File: config.mk
export PLATFORM = asap7
export DESIGN_NAME = uart_tx_prog
export DESIGN_NICKNAME = d
export VERILOG_FILES = /design/src/rtl/uart_tx_prog_pkg.sv /design/src/rtl/uart_tx_fifo.sv /design/src/rtl/uart_tx_prog.sv
export SDC_FILE = /design/constraint.sdc
export NUM_CORES = 1
export LEC_CHECK = 0
export BUFFER_PORTS_ARGS = -buffer_cell BUFx2_ASAP7_75t_R
export CORE_ASPECT_RATIO = 1.4
export CORE_MARGIN = 1.2
export CORE_UTILIZATION = 40
export CORNER = TC
export DETAILED_ROUTE_END_ITERATION = 8
export PLACE_DENSITY_LB_ADDON = 0.3
export SYNTH_ARGS = -nofsm -noshare
export SYNTH_HDL_FRONTEND = slang
export SYNTH_SLANG_ARGS = --single-unit
File: constraint.sdc
# times in ps, capacitances in fF
create_clock -name clock -period 360 [get_ports clock]
set_clock_uncertainty 10 [all_clocks]
set_input_delay 36 -clock clock [delete_from_list [all_inputs] [get_ports clock]]
set_output_delay 36 -clock clock [all_outputs]
set_load 5 [all_outputs]
File: src/rtl/uart_tx_prog_pkg.sv
// Shared types and constants for the programmable UART transmitter.
package uart_tx_prog_pkg;

  typedef enum logic [2:0] {
    StIdle,
    StStart,
    StData,
    StParity,
    StStop
  } uart_tx_state_t;

  localparam int unsigned DefClkFreq  = 20000000;
  localparam int unsigned DefBaud     = 115200;
  localparam int unsigned DefDivWidth = 16;
  localparam int unsigned DefDivisor  = DefClkFreq / DefBaud - 1;

  localparam logic [31:0] UartBaseAddr = 32'h4000_0000;
  localparam logic [31:0] UartTopAddr  = 32'h4000_00ff;

  // Divisor register value: clocks per bit minus one.
  function automatic int unsigned calc_div(input int unsigned clk_freq, input int unsigned baud);
    return clk_freq / baud - 1;
  endfunction

endpackage

File: src/rtl/uart_tx_fifo.sv
// DEPTH x 8 circular TX FIFO; count register carries one extra bit so full and empty differ.
module uart_tx_fifo
  import uart_tx_prog_pkg::*;
#(
  parameter int unsigned DEPTH = 4
) (
  input  logic                     clock,
  input  logic                     reset,
  input  logic                     push,
  input  logic [7:0]               push_data,
  input  logic                     pop,
  output logic [7:0]               pop_data,
  output logic [$clog2(DEPTH):0]   level,
  output logic                     full,
  output logic                     empty
);

  localparam int unsigned AW = $clog2(DEPTH);
  localparam int unsigned LW = AW + 1;

  logic [7:0]    mem_q [DEPTH];
  logic [AW-1:0] wptr_q, rptr_q;
  logic [LW-1:0] count_q;
  logic          do_push, do_pop;

  assign full     = (count_q == LW'(DEPTH));
  assign empty    = (count_q == '0);
  assign do_push  = push & ~full;
  assign do_pop   = pop & ~empty;
  assign pop_data = mem_q[rptr_q];
  assign level    = count_q;

  always_ff @(posedge clock) begin
    if (do_push) mem_q[wptr_q] <= push_data;
  end

  always_ff @(posedge clock or negedge reset) begin
    if (!reset) begin
      wptr_q  <= '0;
      rptr_q  <= '0;
      count_q <= '0;
    end else begin
      if (do_push) wptr_q <= wptr_q + AW'(1);
      if (do_pop)  rptr_q <= rptr_q + AW'(1);
      count_q <= count_q + LW'(do_push) - LW'(do_pop);
    end
  end

endmodule

File: src/rtl/uart_tx_prog.sv
// UART transmitter with runtime divisor, TX FIFO and 1/2 stop bits.
// Define UART_TX_PARITY_EN to add a parity bit (parity_odd input, PARITY state).
module uart_tx_prog
  import uart_tx_prog_pkg::*;
#(
  parameter int unsigned CLK_FREQ  = DefClkFreq,
  parameter int unsigned BAUD      = DefBaud,
  parameter int unsigned DEPTH     = 4,
  parameter int unsigned DIV_WIDTH = DefDivWidth
) (
  input  logic                   reset,
  input  logic                   clock,
  input  logic                   in_valid,
  input  logic [7:0]             in_data,
  output logic                   in_ready,
  input  logic                   div_wen,
  input  logic [DIV_WIDTH-1:0]   div_wdata,
  input  logic                   stop2,
`ifdef UART_TX_PARITY_EN
  input  logic                   parity_odd,
`endif
  output logic                   tx,
  output logic                   busy,
  output logic [$clog2(DEPTH):0] level
);

  localparam logic [DIV_WIDTH-1:0] DivReset = DIV_WIDTH'(calc_div(CLK_FREQ, BAUD));

`ifdef UART_TX_PARITY_EN
  localparam uart_tx_state_t AfterData = StParity;
`else
  localparam uart_tx_state_t AfterData = StStop;
`endif

  uart_tx_state_t       state_q, state_d;
  logic [DIV_WIDTH-1:0] div_q, div_lat_q, timer_q;
  logic [2:0]           bit_cnt_q;
  logic [7:0]           shift_q;
  logic                 stop2_q;
  logic                 tx_q, tx_d;
  logic                 frame_start, bit_done;
  logic [7:0]           fifo_data;
  logic                 fifo_full, fifo_empty;
`ifdef UART_TX_PARITY_EN
  logic                 par_q;
`endif

  uart_tx_fifo #(
    .DEPTH(DEPTH)
  ) u_fifo (
    .clock    (clock),
    .reset    (reset),
    .push     (in_valid),
    .push_data(in_data),
    .pop      (frame_start),
    .pop_data (fifo_data),
    .level    (level),
    .full     (fifo_full),
    .empty    (fifo_empty)
  );

  assign in_ready = ~fifo_full;
  assign bit_done = (timer_q == '0);
  assign busy     = (state_q != StIdle) | (level != '0);
  assign tx       = tx_q;

  always_comb begin
    state_d     = state_q;
    frame_start = 1'b0;
    tx_d        = 1'b1;
    case (state_q)
      StIdle: begin
        if (!fifo_empty) begin
          frame_start = 1'b1;
          state_d     = StStart;
        end
      end
      StStart: begin
        tx_d = 1'b0;
        if (bit_done) state_d = StData;
      end
      StData: begin
        tx_d = shift_q[0];
        if (bit_done && bit_cnt_q == 3'd7) state_d = AfterData;
      end
`ifdef UART_TX_PARITY_EN
      StParity: begin
        tx_d = par_q;
        if (bit_done) state_d = StStop;
      end
`endif
      StStop: begin
        // bit_cnt_q counts stop-bit periods; chain straight into the next frame if data waits.
        if (bit_done && bit_cnt_q == {2'b00, stop2_q}) begin
          if (!fifo_empty) begin
            frame_start = 1'b1;
            state_d     = StStart;
          end else begin
            state_d = StIdle;
          end
        end
      end
      default: state_d = StIdle;
    endcase
  end

  always_ff @(posedge clock or negedge reset) begin
    if (!reset) begin
      state_q <= StIdle;
      tx_q    <= 1'b1;
      div_q   <= DivReset;
    end else begin
      state_q <= state_d;
      tx_q    <= tx_d;
      if (div_wen) div_q <= div_wdata;
    end
  end

  always_ff @(posedge clock or negedge reset) begin
    if (!reset) begin
      shift_q   <= '0;
      div_lat_q <= '0;
      timer_q   <= '0;
      bit_cnt_q <= '0;
      stop2_q   <= 1'b0;
`ifdef UART_TX_PARITY_EN
      par_q     <= 1'b0;
`endif
    end else if (frame_start) begin
      shift_q   <= fifo_data;
      div_lat_q <= div_q;
      timer_q   <= div_q;
      bit_cnt_q <= '0;
      stop2_q   <= stop2;
`ifdef UART_TX_PARITY_EN
      par_q     <= (^fifo_data) ^ parity_odd;
`endif
    end else if (state_q != StIdle) begin
      if (bit_done) begin
        timer_q <= div_lat_q;
        // Data count wraps 7 -> 0, so the stop phase starts counting from zero.
        if (state_q == StData) begin
          shift_q   <= shift_q >> 1;
          bit_cnt_q <= bit_cnt_q + 3'd1;
        end else if (state_q == StStop) begin
          bit_cnt_q <= bit_cnt_q + 3'd1;
        end
      end else begin
        timer_q <= timer_q - DIV_WIDTH'(1);
      end
    end
  end

endmodule

==> out/metrics.csv, run 1 <==
stage,metric,value,unit
drt,DR pass1 iterations,4,
outcome,status,completed,
critical_path,maximum fanout along the worst path,2,
worst_hold_path,Min-Delay Path Class,input pin to register,
clocking,worst skew pair latency,68,ps
timing,final hold violations,0,
final_layout,area grow syn2layout,19.6,%
timing,final setup vio count,0,
timing,RSZ-0062 raised after global routing,no,
floorplanning,Initial Util,40.7,%
critical_path,RR Endpoint,u_fifo.level[2]$_DFF_PN0_,
power_and_ir_drop,Leak Pwr,70.5,nW
critical_path,R2R setup slack,11,ps
global_routing,global routing usage on M4,1.72,%
global_routing,GR Layer Usage M2,14.5,%
final_layout,final net count,758,
final_layout,ANT cells,0,
floorplanning,overall die height,19.1,um
placed_design,Post-DP HPWL,1140,um
global_routing,first-pass GRT wire length,2600,um
drt,vias per inst,6.59,
logic_synthesis,register area share after synthesis,45.7,%
drt,wire per inst,1.88,um
global_routing,vias in the first global route,5403,
logic_synthesis,Netlist cell types,38,
drt,# DRC,0,
critical_path,"Data required, critical path",402,ps
critical_path,Crit. Startpoint,bit_cnt_q[0]$_DFFE_PN0P_,
clocking,CTS H-tree depth,3,
critical_path,crit path to,u_fifo.level[2]$_DFF_PN0_,
floorplanning,core area,195,um^2
timing,final slew viol count,0,
critical_path,crit end category,register,
global_routing,GR M3 Demand/Resource,16.5,%
global_routing,Overflow after GRT,0,
clocking,Clock Sinks,103,
placed_design,I/O Buffers,34,
clocking,clk buf depth,2,
timing,min cycle time layout,349,ps
clocking,clock-pin slew on the worst setup and hold paths,29,ps
critical_path,Setup Crit Path Kind,register to register,
clocking,CTS tree,done,
drt,wl on M2,562,um
final_layout,fin util,48.7,%
critical_path,cell count of the worst reg-to-reg path,8,
timing,fmax,2860,MHz
logic_synthesis,Synthesis Warnings,1,
placed_design,RePlAce Congestion,0.571,
clocking,root buf cell,BUFx4,
drt,starting DRC count in detailed routing,122,
final_layout,Finished Layout Cells,854,
floorplanning,chip width,14.3,um
global_routing,Global Route Usage Sum,7.29,%
logic_synthesis,"Cell Area, Synth",79.3,um^2
floorplanning,die area,272,um^2
timing,Tcrit/Tclk final,97.1,%
clocking,postcts setup bufs,0,
flow_run,Max-Cap Viols,0,
global_routing,largest net degree at the start of global routing,40,
logic_synthesis,Synth Instances,556,
placed_design,Cells after DPL,785,
logic_synthesis,Yosys reg bits,103,
timing,hold_ws,6.17,ps
clocking,total CTS buffers,9,
floorplanning,row cnt,61,
power_and_ir_drop,VDD IR max,0.00300,V
drt,DRT Wirelength,1600,um
logic_synthesis,Syn Area/Cell,0.143,um^2
critical_path,Setup crit start kind,register,
critical_path,Crit path arrival time,391,ps
timing,relative slew slack,51.3,%
global_routing,gr busiest metal,M3,
floorplanning,IO Count,35,
timing,Slew @ Worst Pin,156,ps
power_and_ir_drop,power density cells,12100,nW/um^2
critical_path,Critical R2R Launch,bit_cnt_q[0]$_DFFE_PN0P_,
final_layout,share of cells above drive strength 1,33.5,%
drt,ANT nets after route,0,
drt,via count,5624,
drt,routed wire length on M3,884,um
drt,M4 WL post-DR,103,um
-- cell usage after synthesis (all sizes together) --
| library cell | count | area share [%] |
|---|---|---|
| OAI21 | 4 | 0.59 |
| AND5 | 5 | 0.96 |
| OA22 | 1 | 0.18 |
| AOI22 | 4 | 0.74 |
| OR4 | 8 | 1.0 |
| AND3 | 16 | 1.8 |
| DFFHQN | 32 | 12 |
| NAND3 | 5 | 1.0 |
| OR3 | 14 | 1.5 |
| AO31 | 1 | 0.29 |
| AOI21 | 13 | 1.9 |
| OA21 | 18 | 2.3 |
| DFFASRHQN | 71 | 34 |
| AO21 | 77 | 8.6 |
| NOR2 | 61 | 6.7 |
| NAND2 | 27 | 3.0 |
| AO32 | 1 | 0.15 |
| AND4 | 16 | 2.1 |
| OA211 | 27 | 4.0 |
| XNOR2 | 15 | 3.0 |
| FA | 1 | 0.26 |
| AOI211 | 1 | 0.22 |
| INV | 54 | 3.0 |
| AND2 | 21 | 2.4 |
| AO221 | 9 | 1.7 |
| OAI22 | 3 | 0.55 |
| XOR2 | 5 | 1.0 |
| TIEHI | 1 | 0.055 |
| OR2 | 3 | 0.33 |
| BUF | 39 | 4.1 |
| OA31 | 3 | 0.83 |
-- flip-flops by register name, indices dropped and copies added, names as in the netlist --
name           count
u_fifo.mem_q      32
div_lat_q         16
div_q             16
timer_q           16
shift_q            8
bit_cnt_q          3
state_q            3
u_fifo.level       3
u_fifo.rptr_q      2
u_fifo.wptr_q      2
stop2_q            1
tx                 1
-- critical path, stage by stage, from the launching register on --
cell and delay, ps:
DFFASRHQNx1 70, XOR2x1 34, OR4x1 46, OA31x2 31, XNOR2x2 34, NOR2x1 15, FAx1 26, XNOR2x2 40
XNOR2x2 28
-- metrics by stage --
stage	cell area, um^2	power, mW	setup WS [ps]	TNS [ps]
6_report	94.8	1.14	10.6	0
5_1_grt	94.8	1.18	0.270	0
4_1_cts	94.8	1.14	6.85	0
3_5_place_dp	89.0	0.937	10.8	0
3_3_place_gp	89.0	0.931	11.9	0
2_1_floorplan	82.4	0.861	-2.91	-2.91
-- cell usage in the layout (no fill, tap or decap), drive strengths merged, types with 21 or more instances in the layout --
master and count:
NOR2 61, TIEHI 71, DFFHQN 32, AO21 77, AND2 21, OA211 27
BUF 144, INV 55, DFFASRHQN 71, NAND2 27
-- cell families after synthesis --
logic type	count (synthesis)	share of synthesized area (%)
AO/OA/AOI/OAI	162	22.0
buffers and inverters	93	7.08
AND/OR/NAND/NOR	176	20.8
other	1	0.0552
XOR/XNOR	20	4.07
flip-flops	103	45.7
adder cells (fa/ha/maj)	1	0.258
-- repair_timing --
item / in CTS / in global routing
setup endpoints to repair: 1 / 1
hold buffers: 54 / 0
hold endpoints to repair: 72 / 0
gates resized for setup: 1 / 0
pin swaps: 0 / 1
-- area by class of cell --
type                       count  area (um^2)
clock buffer                  14         1.78
fill                        1018          100
tap                          122         3.56
tie                           71         3.11
clock inverter                 1       0.0875
sequential                   103         36.2
timing repair buffer         130         10.3
multi-input combinational    359         37.4
inverter                      54         2.38
-- worst min path at each step --
stage / endpoint / startpoint / slack, ps / depth (start not counted)
after CTS: div_q[9]$_DFFE_PN0P_ / div_wdata[9] / 5 / 4
after global placement: div_lat_q[8]$_DFFE_PN0P_ / div_lat_q[8]$_DFFE_PN0P_ / 48 / 1
after floorplan: div_q[2]$_DFFE_PN1P_ / reset / -0.7 / 0
after detailed placement: div_lat_q[8]$_DFFE_PN0P_ / div_lat_q[8]$_DFFE_PN0P_ / 48 / 1
after global routing: div_q[0]$_DFFE_PN0P_ / div_wdata[0] / 2 / 4
final: div_q[9]$_DFFE_PN0P_ / div_wdata[9] / 6 / 4
-- routing by layer --
metal | up-vias | share of wire, %
M1 | 2166 | -
M7 | - | 0
M3 | 247 | 55
M2 | 3168 | 35
M6 | 0 | 0
M4 | 43 | 6.4
M5 | 0 | 3.3
-- report_power, final --
part | switching (mW) | leakage [nW] | internal, mW
registers | 0.0640 | 20.2 | 0.447
clock network | 0.110 | 2.40 | 0.0934
logic | 0.198 | 47.9 | 0.230
No activity file was read; power rests on OpenSTA's default activity.
==> run 2: changes to the inputs <==
MAX_ROUTING_LAYER = M5   (was not set)
==> run 2 against run 1 <==
Effect of this change: power is 2.2% higher; sequential power hardly changed; worst setup slack better by 2.5 ps; clock power is 13% higher; sequential share of layout area is 0.16 points lower; utilization is 0.20 points higher; critical endpoint unchanged; highest routed layer unchanged; critical path depth stayed put; final cell count is 0.12% higher; count of clock-buffer cells in the layout is 2 higher.
==> out/metrics.csv, run 2 (synthesis gave the netlist of run 1 again) <==
stage,metric,value,unit
final_layout,max reg flops,32,
clocking,postcts setup bufs,0,
critical_path,crit end category,register,
floorplanning,row cnt,61,
power_and_ir_drop,total power,1.17,mW
worst_hold_path,Hold Path Sink,div_q[10]$_DFFE_PN0P_,
outcome,status,completed,
worst_hold_path,HP Start,div_wdata[10],
global_routing,Overflow after GRT,0,
final_layout,share of cells above drive strength 1,33.6,%
final_layout,Biggest register,u_fifo.mem_q,
critical_path,maximum fanout along the worst path,2,
final_layout,area grow syn2layout,20.1,%
timing,Slew @ Worst Pin,158,ps
drt,via count,5650,
drt,vias per inst,6.61,
floorplanning,IO Count,35,
floorplanning,Initial Util,40.7,%
floorplanning,overall die height,19.1,um
clocking,clk buf depth,2,
final_layout,"most common cell after layout, fill and taps aside",BUFx2,
timing,fmax,2880,MHz
placed_design,RePlAce Congestion,0.632,
timing,final hold violations,0,
final_layout,FF/Latch Area,36.2,um^2
clocking,Clock Sinks,103,
floorplanning,chip width,14.3,um
placed_design,I/O Buffers,34,
clocking,clock-pin slew on the worst setup and hold paths,31,ps
placed_design,Post-DP HPWL,1140,um
critical_path,Setup Crit Path Kind,register to register,
timing,Setup TNS Final,0,ps
power_and_ir_drop,Leak Pwr,71.2,nW
final_layout,ANT cells,0,
critical_path,R2R setup slack,13,ps
flow_run,Max-Cap Viols,0,
critical_path,Critical R2R Launch,stop2_q$_DFFE_PN0P_,
critical_path,Crit path arrival time,388,ps
drt,wire per inst,1.86,um
floorplanning,core area,195,um^2
final_layout,area of the multi-input gates,37.4,um^2
drt,DRT Wirelength,1590,um
clocking,CTS tree,done,
worst_hold_path,Min-Delay Path Class,input pin to register,
final_layout,final net count,758,
drt,# DRC,0,
global_routing,vias in the first global route,5386,
timing,relative slew slack,50.6,%
clocking,CTS H-tree depth,3,
clocking,total CTS buffers,9,
global_routing,largest net degree at the start of global routing,40,
critical_path,"Data required, critical path",401,ps
power_and_ir_drop,VDD IR max,0.00291,V
power_and_ir_drop,power density cells,12300,nW/um^2
critical_path,cell count of the worst reg-to-reg path,8,
global_routing,Global Route Usage Sum,9.57,%
timing,RSZ-0062 raised after global routing,no,
clocking,root buf cell,BUFx4,
critical_path,RR Endpoint,u_fifo.level[2]$_DFF_PN0_,
clocking,worst skew pair latency,67,ps
critical_path,Setup crit start kind,register,
drt,starting DRC count in detailed routing,129,
drt,DR pass1 iterations,4,
timing,min cycle time layout,347,ps
timing,final setup vio count,0,
final_layout,filler cell count,981,
worst_hold_path,hold depth,4,
timing,Tcrit/Tclk final,96.4,%
floorplanning,die area,272,um^2
drt,ANT nets after route,0,
timing,final slew viol count,0,
global_routing,first-pass GRT wire length,2610,um
final_layout,"leading cell types in the layout, fill and taps excluded","88 x BUFx2, 73 x AO21x1, 71 x DFFASRHQNx1, 71 x TIEHIx1, 61 x NOR2x1",
-- run 2: routing by layer --
layer  global-route usage, %  part of all wire [%]  wire length [um]
M5                      2.45                   2.9                46
M7                         -                     0                 0
M2                      14.6                    35               564
M3                      17.0                    56               885
M6                         -                     0                 0
M4                      1.34                   6.1                97
-- run 2: worst max-delay path: stages, from the launching register on --
cell and delay (ps):
DFFASRHQNx1 70, XOR2x1 34, OR4x1 42, OA31x2 31
XNOR2x2 34, NOR2x1 15, FAx1 26, XNOR2x2 41
XNOR2x2 28
-- run 2: repair_timing --
action,CTS,global route
hold buffers,54,0
gates resized for setup,1,0
endpoints found under the hold margin,72,0
pin swaps,0,3
endpoints found under the setup margin,1,1
-- run 2: layout make-up --
class | count | share of cell area [%]
timing repair buffer | 130 | 10.8
tie | 71 | 3.26
sequential | 103 | 38.1
tap | 122 | 3.74
multi-input combinational | 359 | 39.3
inverter | 54 | 2.50
clock buffer | 16 | 2.37
-- run 2: through the flow --
stage	util [%]	hold WS, ps	std cells	cell area (um^2)	worst slack, ps
floorplan	-	-0.668	626	82.4	-2.91
global placement	45.7	48.1	785	89.0	11.9
detailed placement	45.7	47.8	785	89.0	10.5
CTS	48.9	4.03	855	95.2	6.64
global route	48.9	2.86	855	95.2	0.727
finish	48.9	6.82	855	95.2	13.1
-- run 2: worst max path at each step --
stage                               from                         to  slack, ps  cells after the start
4_1_cts         bit_cnt_q[0]$_DFFE_PN0P_  u_fifo.level[2]$_DFF_PN0_          7                      8
2_1_floorplan  u_fifo.level[1]$_DFF_PN0_  u_fifo.level[2]$_DFF_PN0_         -3                      8
6_report             stop2_q$_DFFE_PN0P_  u_fifo.level[2]$_DFF_PN0_         13                      8
3_5_place_dp    bit_cnt_q[0]$_DFFE_PN0P_  u_fifo.level[2]$_DFF_PN0_         11                      8
3_3_place_gp    bit_cnt_q[0]$_DFFE_PN0P_  u_fifo.level[2]$_DFF_PN0_         12                      8
5_1_grt           state_q[1]$_DFFE_PN0P_                       busy        0.7                      5
-- run 2: power breakdown --
group          leakage [nW]  internal, mW  switching, mW
registers              20.2         0.447         0.0632
logic                  47.9         0.230          0.197
clock network          3.02         0.120          0.110
==> run 3: changes to the inputs <==
clock period = 400 ps   (was 360 ps; I/O delays follow)
==> run 3 against run 2 <==
Effect of this change: power down 15%; design area down 3.5%; critical path depth shrank 1; count of clock-buffer cells in the layout is 3 lower; largest cell class unchanged; final cell count down 3.7%; highest routed layer unchanged; maximum frequency fell by 6.9%; utilization shrank 1.7 points; critical endpoint is now u_fifo.rptr_q[1]$_DFFE_PN0P_; die area did not move.
==> out/metrics.csv, run 3 (synthesis gave the netlist of run 1 again) <==
stage,metric,value,unit
final_layout,ANT cells,0,
clocking,Clock Sinks,103,
critical_path,Crit path arrival time,413,ps
drt,ANT nets after route,0,
timing,relative slew slack,45.2,%
floorplanning,chip width,14.3,um
global_routing,largest net degree at the start of global routing,40,
placed_design,Post-Place Worst Slack,37.4,ps
timing,final hold violations,0,
critical_path,crit end category,register,
critical_path,Setup crit start kind,register,
placed_design,Cells after DPL,760,
outcome,status,completed,
timing,hold_ws,3.43,ps
power_and_ir_drop,P_sw,326,uW
drt,via count,5440,
placed_design,RePlAce Congestion,0.601,
clocking,worst skew pair latency,67,ps
clocking,clock-pin slew on the worst setup and hold paths,29,ps
power_and_ir_drop,internal power,667,uW
critical_path,CP max stage delay,77,ps
floorplanning,Initial Util,40.7,%
floorplanning,die area,272,um^2
drt,DRT Wirelength,1520,um
worst_hold_path,Min-Delay Path Class,input pin to async pin,
timing,min cycle time layout,373,ps
global_routing,GR M3 Demand/Resource,15.7,%
floorplanning,overall die height,19.1,um
critical_path,"Data required, critical path",440,ps
timing,Tcrit/Tclk final,93.2,%
clocking,total CTS buffers,9,
timing,final setup vio count,0,
global_routing,GR Layer Usage M2,14.2,%
clocking,postcts setup bufs,0,
final_layout,"most common cell after layout, fill and taps aside",BUFx2,
floorplanning,row cnt,61,
final_layout,max reg flops,32,
final_layout,Biggest register,u_fifo.mem_q,
critical_path,Setup Crit Path Kind,register to register,
floorplanning,IO Count,35,
drt,starting DRC count in detailed routing,177,
power_and_ir_drop,Leak Pwr,65.6,nW
critical_path,Crit path top cell by count,BUFx3,
drt,wire per inst,1.84,um
timing,Setup TNS Final,0,ps
clocking,CTS H-tree depth,3,
final_layout,Finished Layout Cells,823,
flow_run,Max-Cap Viols,0,
floorplanning,core area,195,um^2
final_layout,final net count,727,
drt,vias per inst,6.61,
drt,# DRC,0,
clocking,CTS tree,done,
power_and_ir_drop,total power,993,uW
power_and_ir_drop,combinational share of power,35.6,%
power_and_ir_drop,Clock Power Share,17.4,%
timing,final worst setup slack,27.4,ps
placed_design,I/O Buffers,34,
final_layout,area grow syn2layout,15.9,%
placed_design,Post-DP HPWL,1080,um
global_routing,global routing usage on M4,1.07,%
clocking,clk buf depth,2,
critical_path,maximum fanout along the worst path,34,
timing,fmax,2680,MHz
final_layout,"leading cell types in the layout, fill and taps excluded","83 x BUFx2, 73 x AO21x1, 71 x DFFASRHQNx1, 71 x TIEHIx1, 61 x NOR2x1",
final_layout,share of cells above drive strength 1,30.5,%
power_and_ir_drop,VDD IR max,0.00289,V
timing,Slew @ Worst Pin,175,ps
power_and_ir_drop,power density cells,10800,nW/um^2
global_routing,gr busiest metal,M3,
global_routing,Overflow after GRT,0,
global_routing,vias in the first global route,5142,
power_and_ir_drop,switch share,32.8,%
global_routing,Global Route Usage Sum,8.99,%
drt,DR pass1 iterations,4,
global_routing,first-pass GRT wire length,2470,um
critical_path,CP max stage cell,DFFASRHQNx1,
clocking,root buf cell,BUFx4,
critical_path,crit path cell chain,AND4x1 -> BUFx3 -> AND2x4 -> AO31x2 -> BUFx3 -> AND2x2 -> XNOR2x2,
power_and_ir_drop,sequential share of power,47.1,%
timing,RSZ-0062 raised after global routing,no,
critical_path,cell count of the worst reg-to-reg path,7,
timing,final slew viol count,0,
-- run 3: changes by cell type in the layout (fill, tap and decap cells not counted), sizes merged --
cell  before  now
BUF      146  112
INV       54   56
-- run 3: final timing paths --
check	slack [ps]	end	from
max in group asynchronous	262	u_fifo.wptr_q[1]$_DFFE_PN0P_	reset
min in group clock	3	u_fifo.mem_q[2][1]$_DFFE_PP_	in_data[1]
worst max register to register	27	u_fifo.rptr_q[1]$_DFFE_PN0P_	timer_q[0]$_DFFE_PN0P_
worst min register to register	47	tx$_DFF_PN1_	shift_q[0]$_DFFE_PN0P_
worst min-delay path	3	div_q[4]$_DFFE_PN0P_	reset
worst max-delay path	27	u_fifo.rptr_q[1]$_DFFE_PN0P_	timer_q[0]$_DFFE_PN0P_
-- run 3: what timing repair did --
item / 4_1_cts / 5_1_grt
hold buffers: 42 / 6
gates resized for setup: 0 / 1
hold endpoints to repair: 77 / 12
setup endpoints to repair: 0 / 1
-- run 3: final cells by class --
class                           count  area [um^2]
Fill cell                         972          103
Multi-Input combinational cell    359         37.4
Sequential cell                   103         36.2
Timing Repair Buffer               99         7.46
Tap cell                          122         3.56
Tie cell                           71         3.11
Inverter                           54         2.38
Clock buffer                       13         1.57
Clock inverter                      2        0.146
-- run 3: layer usage --
layer | wire (um) | up-vias | part of all wire [%]
M4 | 86 | 41 | 5.7
M2 | 550 | 3062 | 36
M5 | 44 | 0 | 2.9
M7 | 0 | - | 0
M6 | 0 | 0 | 0
M1 | - | 2104 | -
M3 | 836 | 233 | 55
-- run 3: metrics by stage --
| stage | cell area (um^2) | utilization [%] |
|---|---|---|
| after global routing | 91.8 | 47.1 |
| after global placement | 86.6 | 44.5 |
| after floorplan | 82.3 | - |
| after detailed placement | 86.6 | 44.5 |
| after CTS | 91.4 | 46.9 |
| final | 91.8 | 47.1 |
-- run 3: critical path: cells and delay by family, from the launching register on --
kind	cells	cell delay, ps
compound gates	1	29
xor+xnor	1	23
flops	1	77
simple gates	3	115
buf+inv	2	87
-- run 3: power groups by stage --
stage          combinational [mW]  clock (mW)  sequential, mW
2_1_floorplan               0.299           0           0.475
3_3_place_gp                0.341           0           0.476
3_5_place_dp                0.344           0           0.477
4_1_cts                     0.353       0.175           0.467
5_1_grt                     0.372       0.183           0.472
6_report                    0.353       0.173           0.467
